### src/rtl/max1270_scan_ctrl.sv
// Scanning controller for a MAX1270-class serial ADC: walks a latched channel mask,
// sends one control byte per channel, waits for SSTRB, reads the result MSB-first.
module max1270_scan_ctrl #(
  parameter int         CLK_DIV    = 50,
  parameter int         NUM_CH     = 8,
  parameter int         DATA_W     = 12,
  parameter int         TIMEOUT_BP = 16,
  parameter int         GAP_BP     = 2,
  parameter logic [1:0] CTRL_PD    = 2'b01
) (
  input  logic                     clk,
  input  logic                     rst,
  input  logic                     en,
  input  logic                     start,
  input  logic [NUM_CH-1:0]        ch_mask,
  input  logic [2*NUM_CH-1:0]      rng_bip,
  output logic                     busy,
  output logic                     sample_valid,
  output logic [2:0]               sample_ch,
  output logic [DATA_W-1:0]        sample_data,
  output logic [NUM_CH*DATA_W-1:0] ch_data,
  output logic                     scan_done,
  output logic                     timeout_err,
  output logic                     spi_sck,
  output logic                     spi_mosi,
  output logic                     spi_cs_n,
  output logic                     spi_shdn_n,
  input  logic                     spi_miso,
  input  logic                     spi_sstrb
);
  localparam int BP  = 2 * CLK_DIV;
  localparam int DVW = $clog2(BP);
  localparam int BCW = 16;

  typedef enum logic [2:0] {IDLE, SETUP, CTRL, CONV, READ, GAP} state_t;
  state_t state, state_nxt;

  logic [DVW-1:0]    div_cnt;
  logic [BCW-1:0]    bit_cnt;
  logic [NUM_CH-1:0] mask_q;
  logic [2:0]        ch, sel_ch;
  logic [1:0]        rb_q;
  logic [DATA_W-2:0] shift_q;
  logic [DATA_W-1:0] rd_word;
  logic [1:0]        miso_sync, sstrb_sync;
  logic [3:0]        nxt_hit, first_hit;
  logic [7:0]        ctrl_byte;
  logic miso_s, sstrb_s, bp_end, last_bp, req, restart, load_ch, fresh;

  // {found, index} of the lowest set mask bit at or above 'from'
  function automatic logic [3:0] find_ch(input logic [NUM_CH-1:0] m, input int from);
    logic [3:0] r;
    r = '0;
    for (int i = NUM_CH-1; i >= 0; i--)
      if (m[i] && i >= from) r = {1'b1, 3'(i)};
    return r;
  endfunction

  always_ff @(posedge clk) begin
    if (rst) begin
      miso_sync  <= '0;
      sstrb_sync <= '0;
    end else begin
      miso_sync  <= {miso_sync[0], spi_miso};
      sstrb_sync <= {sstrb_sync[0], spi_sstrb};
    end
  end

  assign miso_s    = miso_sync[1];
  assign sstrb_s   = sstrb_sync[1];
  assign bp_end    = (div_cnt == DVW'(BP-1));
  assign nxt_hit   = find_ch(mask_q, int'(ch) + 1);
  assign first_hit = find_ch(ch_mask, 0);
  assign req       = (start | en) & first_hit[3];
  assign restart   = en & first_hit[3];
  assign rd_word   = {shift_q, miso_s};
  assign ctrl_byte = {1'b1, ch, rb_q, CTRL_PD};

  always_comb begin
    case (state)
      SETUP:   last_bp = 1'b1;
      CTRL:    last_bp = (bit_cnt == BCW'(7));
      CONV:    last_bp = (bit_cnt == BCW'(TIMEOUT_BP-1));
      READ:    last_bp = (bit_cnt == BCW'(DATA_W-1));
      GAP:     last_bp = (bit_cnt == BCW'(GAP_BP-1));
      default: last_bp = 1'b0;
    endcase
  end

  always_ff @(posedge clk) begin
    if (rst) state <= IDLE;
    else     state <= state_nxt;
  end

  always_comb begin
    state_nxt = state;
    case (state)
      IDLE:  if (req) state_nxt = SETUP;
      SETUP: if (bp_end) state_nxt = CTRL;
      CTRL:  if (bp_end && last_bp) state_nxt = CONV;
      CONV: begin
        if (bp_end && sstrb_s)      state_nxt = READ;
        else if (bp_end && last_bp) state_nxt = GAP;
      end
      READ:  if (bp_end && last_bp) state_nxt = GAP;
      GAP:   if (bp_end && last_bp) state_nxt = (nxt_hit[3] || restart) ? SETUP : IDLE;
      default: state_nxt = IDLE;
    endcase
  end

  always_comb begin
    busy        = (state != IDLE);
    spi_cs_n    = (state == IDLE) || (state == GAP);
    spi_sck     = ((state == CTRL) || (state == READ)) && (div_cnt >= DVW'(CLK_DIV));
    spi_mosi    = (state == CTRL) ? ctrl_byte[~bit_cnt[2:0]] : 1'b0;
    spi_shdn_n  = 1'b1;
    timeout_err = (state == CONV) && bp_end && !sstrb_s && last_bp;
    scan_done   = (state == GAP) && bp_end && last_bp && !nxt_hit[3];
  end

  // A frame starts on sel_ch; a fresh scan also relatches the live mask
  always_comb begin
    load_ch = (state_nxt == SETUP) && (state != SETUP);
    fresh   = !((state == GAP) && nxt_hit[3]);
    sel_ch  = fresh ? first_hit[2:0] : nxt_hit[2:0];
  end

  always_ff @(posedge clk) begin
    if (rst) begin
      div_cnt      <= '0;
      bit_cnt      <= '0;
      mask_q       <= '0;
      ch           <= '0;
      rb_q         <= '0;
      shift_q      <= '0;
      sample_valid <= 1'b0;
      sample_ch    <= '0;
      sample_data  <= '0;
      ch_data      <= '0;
    end else begin
      sample_valid <= 1'b0;
      if (state_nxt != state || state == IDLE) begin
        div_cnt <= '0;
        bit_cnt <= '0;
      end else if (bp_end) begin
        div_cnt <= '0;
        bit_cnt <= bit_cnt + BCW'(1);
      end else begin
        div_cnt <= div_cnt + DVW'(1);
      end
      if (load_ch) begin
        ch   <= sel_ch;
        rb_q <= rng_bip[int'(sel_ch)*2 +: 2];
        if (fresh) mask_q <= ch_mask;
      end
      if (state == READ && bp_end) begin
        shift_q <= rd_word[DATA_W-2:0];
        if (last_bp) begin
          sample_valid                       <= 1'b1;
          sample_ch                          <= ch;
          sample_data                        <= rd_word;
          ch_data[int'(ch)*DATA_W +: DATA_W] <= rd_word;
        end
      end
    end
  end
endmodule

### config.mk
export PLATFORM = ihp-sg13g2
export DESIGN_NAME = max1270_scan_ctrl
export DESIGN_NICKNAME = d
export VERILOG_FILES = /design/src/rtl/max1270_scan_ctrl.sv
export SDC_FILE = /design/constraint.sdc
export NUM_CORES = 1
export LEC_CHECK = 0
export BUFFER_PORTS_ARGS = -buffer_cell sg13g2_buf_2
export CELL_PAD_IN_SITES_DETAIL_PLACEMENT = 1
export CELL_PAD_IN_SITES_GLOBAL_PLACEMENT = 1
export CORE_MARGIN = 20
export CORE_UTILIZATION = 48
export DETAILED_ROUTE_END_ITERATION = 7
export GPL_ROUTABILITY_DRIVEN = 0
export GPL_TIMING_DRIVEN = 0
export PLACE_DENSITY = 0.87
export SETUP_SLACK_MARGIN = 0.02
export SYNTH_ARGS = -nofsm -noshare
export SYNTH_HDL_FRONTEND = slang
export SYNTH_SLANG_ARGS = --single-unit
### constraint.sdc
create_clock -name clk -period 3.35 [get_ports clk]
set_input_delay 0.5025 -clock clk [delete_from_list [all_inputs] [get_ports clk]]
set_output_delay 0.5025 -clock clk [all_outputs]
set_load 0.02 [all_outputs]
==> flow_summary_export.csv, run 1 <==
group,metric,value,unit
hold_path,worstHoldPathType,"register to register",
timing,finalHoldViolations,0,
setup_path,arrival,1900,ps
floorplanning,dieArea,46800,um^2
route,wl,41.3,mm
floorplanning,start_util,49.8,%
timing,max_freq,416,MHz
pwr,internal-power,0.00422,W
placed_design,dp_cells,1298,
timing,setup_tns,0,ps
synth,ys_seq_elements,165,
timing,clock_skew,7.86,ps
clocking,clock_latency,380,ps
clocking,post-cts-setup-buffers,0,
pwr,irDropWorstVdd,0.0117,V
floorplanning,core,30000,um^2
global_routing,grt_first_pass_wirelength,62.7,mm
pwr,switchingPower,0.000869,W
pwr,powerDensity,262,nW/um^2
clocking,cts_tree,"built",
setup_path,critical-path-slowest-cell,"nor3_1",
synth,yosysWarnings,1,
clocking,cts_buffers,49,
finish,final_layout_size_suffix_gt1_share,16.4,%
synth,syn_area,14900,um^2
route,via_count,8006,
setup_path,crit_type,"register to output pin",
global_routing,grt_pass1_vias,8308,
placed_design,io_buffers,146,
status,status,"finished with violations",
placed_design,dp_hpwl,31.3,mm
synth,syn_area_per_cell,16.1,um^2
timing,finalSetupViolCount,0,
floorplanning,row_count,45,
setup_path,critPathCaptureType,"output pin",
route,ant_nets,0,
status,violations,"fanout limit",
clocking,cts_buffer_depth,3,
synth,yosysSeqAreaShare,54.2,%
setup_path,required,2850,ps
finish,fin_nets,1379,
clocking,htree_num_levels,5,
timing,post-route-period-util,71.8,%
global_routing,antenna_found_initial,0,
route,via_per_inst,5.92,
setup_path,startpoint_type,"register",
finish,area_growth,30.1,%
synth,ys.flop_type,"dfrbpq_1",
finish,antennaDiodeCount,0,
timing,max-slew-margin-rel,80.7,%
pwr,p_leak,615,nW
clocking,cts_resized,0,
clocking,clock_sinks,165,
timing,fin_crit,2400,ps
clocking,ctsRootBufferMaster,"buf_8",
timing,rsz0062_at_grt,"no",
pwr,combPwrFrac,5.6,%
route,drc_errors,0,
setup_path,cp_max_fo,8,
pwr,p_seq_share,53.2,%
synth,synth_cell_types,35,
synth,synth_cells,926,
floorplanning,io_pins,149,
floorplanning,die_h,216,um
route,drtPass1Iterations,5,
global_routing,globalRouteOverflowTotal,0,
route,drtIter0Drc,417,
timing,slew_viol_final,0,
finish,final_cell_count_no_fill,1352,
flow_run,maxCapViolations,0,
floorplanning,taps,0,
setup_path,cp_top_family,"simple AND/OR/NAND/NOR gates",
route,avgRoutedWirePerCell,30.6,um
global_routing,grt_util_all_layers,11.7,%
global_routing,grt_max_degree,17,
clocking,clk_pin_slew,30,ps
timing,tightest_slew,483,ps
setup_path,max_stage_delay,260,ps
pwr,netSwitchingFraction,17.1,%
clocking,holdBufCountCts,0,
timing,drv_fanout,1,
placed_design,post_dp_cell_area,17900,um^2
floorplanning,fp.dieW,216,um
pwr,pwr-share-clk,41.2,%
setup_path,cp_num_buf_inv,3,
finish,fin_area,19400,um^2
setup_path,path_cells,"buf_4 -> buf_1 -> nor2b_2 -> nand2_1 -> nor3_1 -> o21ai_1 -> nor4_1 -> buf_2",
[metal layers]
metal	global-route usage, %	up-vias	wire length, um
Metal1	-	3928	-
Metal2	29.8	3836	21700
Metal3	17.6	234	17500
Metal4	0.878	8	2070
Metal5	0	-	36
[flip-flops by register name (all words and copies together), names as in the netlist, 3 cells and up]
signal       count
state            3
sample_data     12
ch_data         96
bit_cnt         16
sample_ch        3
shift_q         11
ch               3
mask_q           7
div_cnt          7
[synthesized netlist by cell type, types with 2 or more instances]
cell type	count	area share [%]
buf_4	2	0.19
buf_8	2	0.32
nand4_1	18	1.3
nor4_1	8	0.58
inv_1	12	0.44
nor2b_1	13	0.79
xor2_1	12	1.2
nand2b_1	21	1.3
nand3_1	22	1.3
nand3b_1	3	0.26
a221oi_1	7	0.68
nor4_2	3	0.44
nor3_1	25	1.5
mux4_1	2	0.51
or2_1	11	0.67
nor2_1	48	2.3
buf_2	13	0.79
nand2_1	244	12
and2_1	9	0.55
a21oi_1	139	8.4
dfrbpq_1	165	54
xnor2_1	10	0.97
mux2_1	19	2.3
and4_1	3	0.29
o21ai_1	21	1.3
nor2b_2	4	0.34
a21o_1	8	0.68
buf_1	62	3.0
a22oi_1	14	1.0
[layout by cell type (no fill, tap or decap), types with 21 or more instances in the layout]
cell type    n
nor3_1      25
tiehi      166
dfrbpq_1   165
nand2b_1    21
buf_8       35
nor2_1      48
nand2_1    244
o21ai_1     21
nand3_1     22
buf_1      123
buf_2      159
a21oi_1    139
[power groups by stage]
stage               clock (W)  combinational (W)  sequential (W)
floorplan                   0           0.000184         0.00273
global placement            0           0.000247         0.00273
detailed placement          0           0.000272         0.00273
CTS                   0.00210           0.000275         0.00271
global route          0.00219           0.000311         0.00271
finish                0.00210           0.000284         0.00271
[stage by stage]
stage | hold WS (ps) | setup WS, ps | utilization (%) | power [W]
floorplan | 246 | 1630 | - | 0.00291
global route | 245 | 747 | 64.8 | 0.00521
CTS | 262 | 952 | 64.8 | 0.00508
global placement | 254 | 1320 | 58.2 | 0.00298
finish | 263 | 946 | 64.8 | 0.00509
detailed placement | 255 | 1150 | 59.7 | 0.00301
[path summary, 6_finish.rpt]
path	slack, ps	start	endpoint	cells past startpoint
setup / recovery	950	state[1]	timeout_err	8
hold / removal	260	sstrb_sync[0]	sstrb_sync[1]	1
setup reg to reg	1040	bit_cnt[0]	ch_data[58]	10
hold reg to reg	260	sstrb_sync[0]	sstrb_sync[1]	1
[area by class of cell]
class / instances / area [um^2]
Clock buffer: 49 / 1500
Inverter: 12 / 65.3
Fill cell: 2020 / 10500
Clock inverter: 5 / 27.2
Timing Repair Buffer: 207 / 1770
Multi-Input combinational cell: 669 / 6130
Sequential cell: 165 / 8080
Tie cell: 166 / 1200
Buffer: 79 / 644
[cells by family (layout without fill, tap and decap cells)]
group	count (synthesis)	count (layout)	share of synthesized area, %
AO/OA/AOI/OAI	189	189	12.1
XOR/XNOR	22	22	2.14
buffers and inverters	91	352	4.75
flip-flops	165	165	54.2
multiplexers	21	21	2.82
other	1	166	0.0486
AND/OR/NAND/NOR	437	437	24.0
[worst reg2reg max path: stages (launching register included)]
cell and delay [ps]:
dfrbpq_1 180, buf_2 100, buf_1 190, nand4_1 230, nor4_2 280, nand3_1 310
nor3_1 310, buf_2 170, buf_1 180, nand2_1 130, a21oi_1 100
No activity file was read; power rests on OpenSTA's default activity.
==> run 2: changes to the inputs <==
- CORE_UTILIZATION: 48 -> 40
- PLACE_DENSITY: 0.87 -> 0.77
- clock period: 3.35 -> 2 ns (I/O delays scaled with it)
==> run 2 against run 1 <==
Net effect: power grew 68%; via count shrank 0.60%; first-iteration DRC count shrank 16%; critical endpoint is now ch_data[75]; critical path type is now register to register; the flow still finishes with violations (fanout limit); largest cell class unchanged.
==> flow_summary_export.csv, run 2 (synthesis results as in run 1) <==
group,metric,value,unit
status,status,"finished with violations",
status,violations,"fanout limit",
timing,rsz0062_at_grt,"yes",
route,via_per_inst,5.65,
global_routing,grt_first_pass_wirelength,61.8,mm
global_routing,grt_pass1_vias,8258,
hold_path,worstHoldPathType,"input port to register",
setup_path,required,2250,ps
timing,finalSetupViolCount,0,
floorplanning,start_util,40.9,%
finish,largest_reg_flops,96,
timing,finalHoldViolations,0,
placed_design,dp_hpwl,32.0,mm
clocking,clk_pin_slew,30,ps
route,wl,42.3,mm
timing,setup_tns,0,ps
pwr,powerDensity,424,nW/um^2
floorplanning,fp.dieW,233,um
finish,final_util,55.3,%
timing,drv_fanout,1,
setup_path,critPathCaptureType,"register",
setup_path,timing.rr.start,"div_cnt[2]",
pwr,p_leak,986,nW
setup_path,r2r_cells,14,
global_routing,globalRouteOverflowTotal,0,
route,ant_nets,0,
floorplanning,die_h,233,um
setup_path,crit_type,"register to register",
floorplanning,taps,0,
route,via_count,7958,
clocking,cts_tree,"built",
timing,max-slew-margin-rel,80.8,%
route,drtPass1Iterations,4,
setup_path,arrival,2210,ps
timing,fin_crit,1950,ps
timing,tightest_slew,482,ps
timing,max_freq,512,MHz
floorplanning,io_pins,149,
clocking,ctsRootBufferMaster,"buf_8",
route,avgRoutedWirePerCell,30.0,um
route,drt-metal2-wl,21.8,mm
clocking,htree_num_levels,5,
floorplanning,core,36500,um^2
route,wl_metal4,1.33,mm
route,drc_errors,0,
finish,max_flop_register,"ch_data",
route,drtIter0Drc,351,
clocking,holdBufCountCts,0,
timing,post-route-period-util,97.7,%
clocking,cts_buffers,49,
clocking,clock_latency,390,ps
clocking,cts_buffer_depth,3,
finish,layout_commonest_cell,"nand2_1",
pwr,power,0.00855,W
setup_path,crit_path_start,"div_cnt[2]",
finish,fin_nets,1436,
hold_path,holdPathStages,2,
finish,final_layout_size_suffix_gt1_share,20.2,%
flow_run,maxCapViolations,0,
floorplanning,dieArea,54400,um^2
clocking,clock_sinks,165,
finish,final_cell_mix,"nand2_1, buf_2, tiehi",
hold_path,holdCritStartpoint,"spi_miso",
timing,clock_skew,18.2,ps
floorplanning,row_count,50,
setup_path,cp_max_fo,8,
global_routing,grt_util_all_layers,10.0,%
placed_design,io_buffers,146,
global_routing,grt_max_degree,17,
global_routing,antenna_found_initial,0,
finish,antennaDiodeCount,0,
setup_path,startpoint_type,"register",
pwr,irDropWorstVdd,0.0114,V
route,dr_wl_metal3,19.2,mm
timing,slew_viol_final,0,
finish,area_growth,35.1,%
finish,reg_top3,"ch_data (96), bit_cnt (16), sample_data (12)",
[run 2: changes by cell type in the layout (fill, tap and decap cells not counted), moves of 3 or more]
cell	change
nand2_1	-7
nand2_2	+7
nor3_2	+7
dfrbpq_2	+5
buf_8	+4
nor3_1	-7
dfrbpq_1	-5
buf_4	+13
buf_2	+19
buf_1	+21
nor4_1	-3
nor4_2	+3
[run 2: repair_timing]
action / CTS / global route
setup endpoints to repair: 104 / 104
pin swaps: 9 / 28
setup buffers: 21 / 38
gates resized for setup: 18 / 51
[run 2: power by group]
| group | switching [W] | internal, W |
|---|---|---|
| logic | 0.000309 | 0.000190 |
| clock network | 0.00113 | 0.00238 |
| registers | 0.0000204 | 0.00452 |
| total | 0.00146 | 0.00709 |
[run 2: metrics by stage]
stage,setup WS (ps),std cells,hold WS [ps],area (um^2)
2_1_floorplan,284,1091,246,16100
3_3_place_gp,1.96,1237,250,17400
3_5_place_dp,-232,1298,257,17900
4_1_cts,22.1,1373,64.1,19600
5_1_grt,-40.4,1409,68.4,20200
6_report,45.4,1409,79.3,20200
[run 2: metal layers]
metal | share of wire [%] | track usage [%] | up-vias
Metal1 | - | - | 4053
Metal3 | 45 | 16.6 | 173
Metal2 | 51 | 23.9 | 3732
Metal5 | 0 | 0 | -
Metal4 | 3.1 | 0.450 | 0
[run 2: final timing paths]
check / endpoint / slack, ps
min: miso_sync[0] / 80
min reg2reg: sstrb_sync[1] / 270
max reg2reg: ch_data[75] / 50
max: ch_data[75] / 50
[run 2: area by class of cell]
cell class                      count  area [um^2]
Clock buffer                       49         1500
Buffer                             78          675
Timing Repair Buffer              265         2340
Clock inverter                      5         27.2
Inverter                           12         65.3
Sequential cell                   165         8090
Multi-Input combinational cell    669         6250
Fill cell                        2516        16300
Tie cell                          166         1200
[run 2: critical path: stages (launching register included)]
cell and delay [ps]:
dfrbpq_2 200, or2_1 120, buf_4 90, or3_1 150, buf_8 90, buf_4 70, nor3_2 140, nand2_2 120
buf_1 120, buf_4 120, nor3_1 150, buf_2 150, buf_4 130, nand3_1 110, a21oi_1 90
==> run 3: changes to the inputs <==
- PLACE_DENSITY: 0.77 -> 0.84
==> run 3 against run 2 <==
Net effect: wire length increased by 3.1%; power increased by 0.32%; global-route usage increased by 0.19 points; critical path type unchanged; the flow still finishes with violations (fanout limit).
==> flow_summary_export.csv, run 3 (synthesis results as in run 1) <==
group,metric,value,unit
status,status,"finished with violations",
status,violations,"fanout limit",
global_routing,antenna_found_initial,0,
timing,worst_slack,45.8,ps
flow_run,maxCapViolations,0,
route,wl,43.6,mm
timing,drv_fanout,1,
global_routing,globalRouteOverflowTotal,0,
setup_path,critPathCaptureType,"register",
setup_path,arrival,2200,ps
finish,fin_nets,1426,
setup_path,cp_num_buf_inv,5,
timing,post-route-period-util,97.7,%
hold_path,worstHoldPathType,"input port to register",
floorplanning,fp.dieW,233,um
setup_path,cp_max_fo,8,
route,avgRoutedWirePerCell,31.1,um
clocking,holdBufCountCts,0,
placed_design,dp_hpwl,32.1,mm
route,ant_nets,0,
pwr,powerDensity,428,nW/um^2
floorplanning,row_count,50,
floorplanning,taps,0,
finish,nFillCells,2499,
finish,final_cell_mix,"nand2_1, buf_2, tiehi",
clocking,cts_buffers,49,
timing,finalHoldViolations,0,
placed_design,io_buffers,146,
setup_path,critical-path-slowest-cell,"a221oi_1",
timing,fin_crit,1950,ps
pwr,power,0.00858,W
finish,layout_commonest_cell,"nand2_1",
setup_path,max_stage_delay,220,ps
floorplanning,die_h,233,um
clocking,clock_sinks,165,
floorplanning,core,36500,um^2
timing,clock_skew,25.9,ps
floorplanning,start_util,40.9,%
setup_path,startpoint_type,"register",
global_routing,grt_max_degree,17,
pwr,p_leak,997,nW
timing,slew_viol_final,0,
clocking,htree_num_levels,5,
global_routing,grt_first_pass_wirelength,63.0,mm
timing,max_freq,512,MHz
global_routing,grt_util_all_layers,10.2,%
floorplanning,io_pins,149,
route,drc_errors,0,
setup_path,cp_top_family,"buffers and inverters",
clocking,clock_latency,390,ps
route,drtIter0Drc,482,
route,drtPass1Iterations,5,
finish,area_growth,34.2,%
finish,antennaDiodeCount,0,
finish,final_layout_size_suffix_gt1_share,19.9,%
clocking,clk_pin_slew,30,ps
placed_design,dp_slack,-337,ps
floorplanning,dieArea,54400,um^2
timing,tightest_slew,408,ps
setup_path,required,2250,ps
timing,finalSetupViolCount,0,
setup_path,crit_type,"register to register",
route,via_per_inst,5.80,
finish,largest_reg_flops,96,
finish,reg_top3,"ch_data (96), bit_cnt (16), sample_data (12)",
clocking,cts_buffer_depth,3,
timing,rsz0062_at_grt,"yes",
timing,max-slew-margin-rel,83.7,%
route,via_count,8112,
finish,final_util,54.9,%
pwr,irDropWorstVdd,0.0121,V
finish,max_flop_register,"ch_data",
clocking,ctsRootBufferMaster,"buf_8",
clocking,cts_tree,"built",
setup_path,path_cells,"buf_1 -> buf_4 -> nand2b_1 -> a221oi_1 -> nand3b_1 -> a221oi_1 -> buf_1 -> a22oi_1 -> buf_4 -> and3_1 -> buf_8 -> mux2_1 -> nor2b_2",
global_routing,grt_pass1_vias,8312,
run 3: repair_timing:
| item | in CTS | in global routing |
|---|---|---|
| setup endpoints to repair | 106 | 103 |
| pin swaps | 8 | 21 |
| endpoints found under the hold margin | 0 | 0 |
| setup buffers | 13 | 36 |
| resized for setup | 16 | 46 |
run 3: power breakdown:
part	switching [W]	internal (W)
Clock	0.00115	0.00238
Sequential	0.0000214	0.00452
Combinational	0.000319	0.000190
run 3: through the flow:
| step | instances | instance area [um^2] | hold slack (ps) | setup TNS, ps |
|---|---|---|---|---|
| final | 1399 | 20000 | 77.8 | 0 |
| after detailed placement | 1298 | 17900 | 256 | -11370 |
| after CTS | 1365 | 19600 | 58.3 | 0 |
| after global routing | 1399 | 20000 | 39.2 | -785 |
| after global placement | 1237 | 17400 | 250 | -54.4 |
| after floorplan | 1091 | 16100 | 246 | 0 |
run 3: routing by layer:
metal   wire, um  share of wire (%)  track usage (%)
Metal3     18600                 43             15.7
Metal5        51               0.12                0
Metal2     23300                 53             26.0
Metal4      1630                3.7            0.345
run 3: final timing paths:
kind,end,cells after the start,slack [ps],startpoint
worst max register to register,mask_q[6],13,50,ch[0]
worst min-delay path,sstrb_sync[0],2,80,spi_sstrb
worst min register to register,sstrb_sync[1],1,260,sstrb_sync[0]
worst max-delay path,mask_q[6],13,50,ch[0]
run 3: cell type report:
type / instances / area [um^2] / share of cell area, %
tie cells: 166 / 1200 / 6.02
clock inverters: 5 / 27.2 / 0.136
repair buffers: 256 / 2220 / 11.1
multi-input cells: 669 / 6250 / 31.2
flip-flops and latches: 165 / 8090 / 40.4
plain buffers: 77 / 657 / 3.28
clock buffers: 49 / 1500 / 7.51
inverters: 12 / 65.3 / 0.326
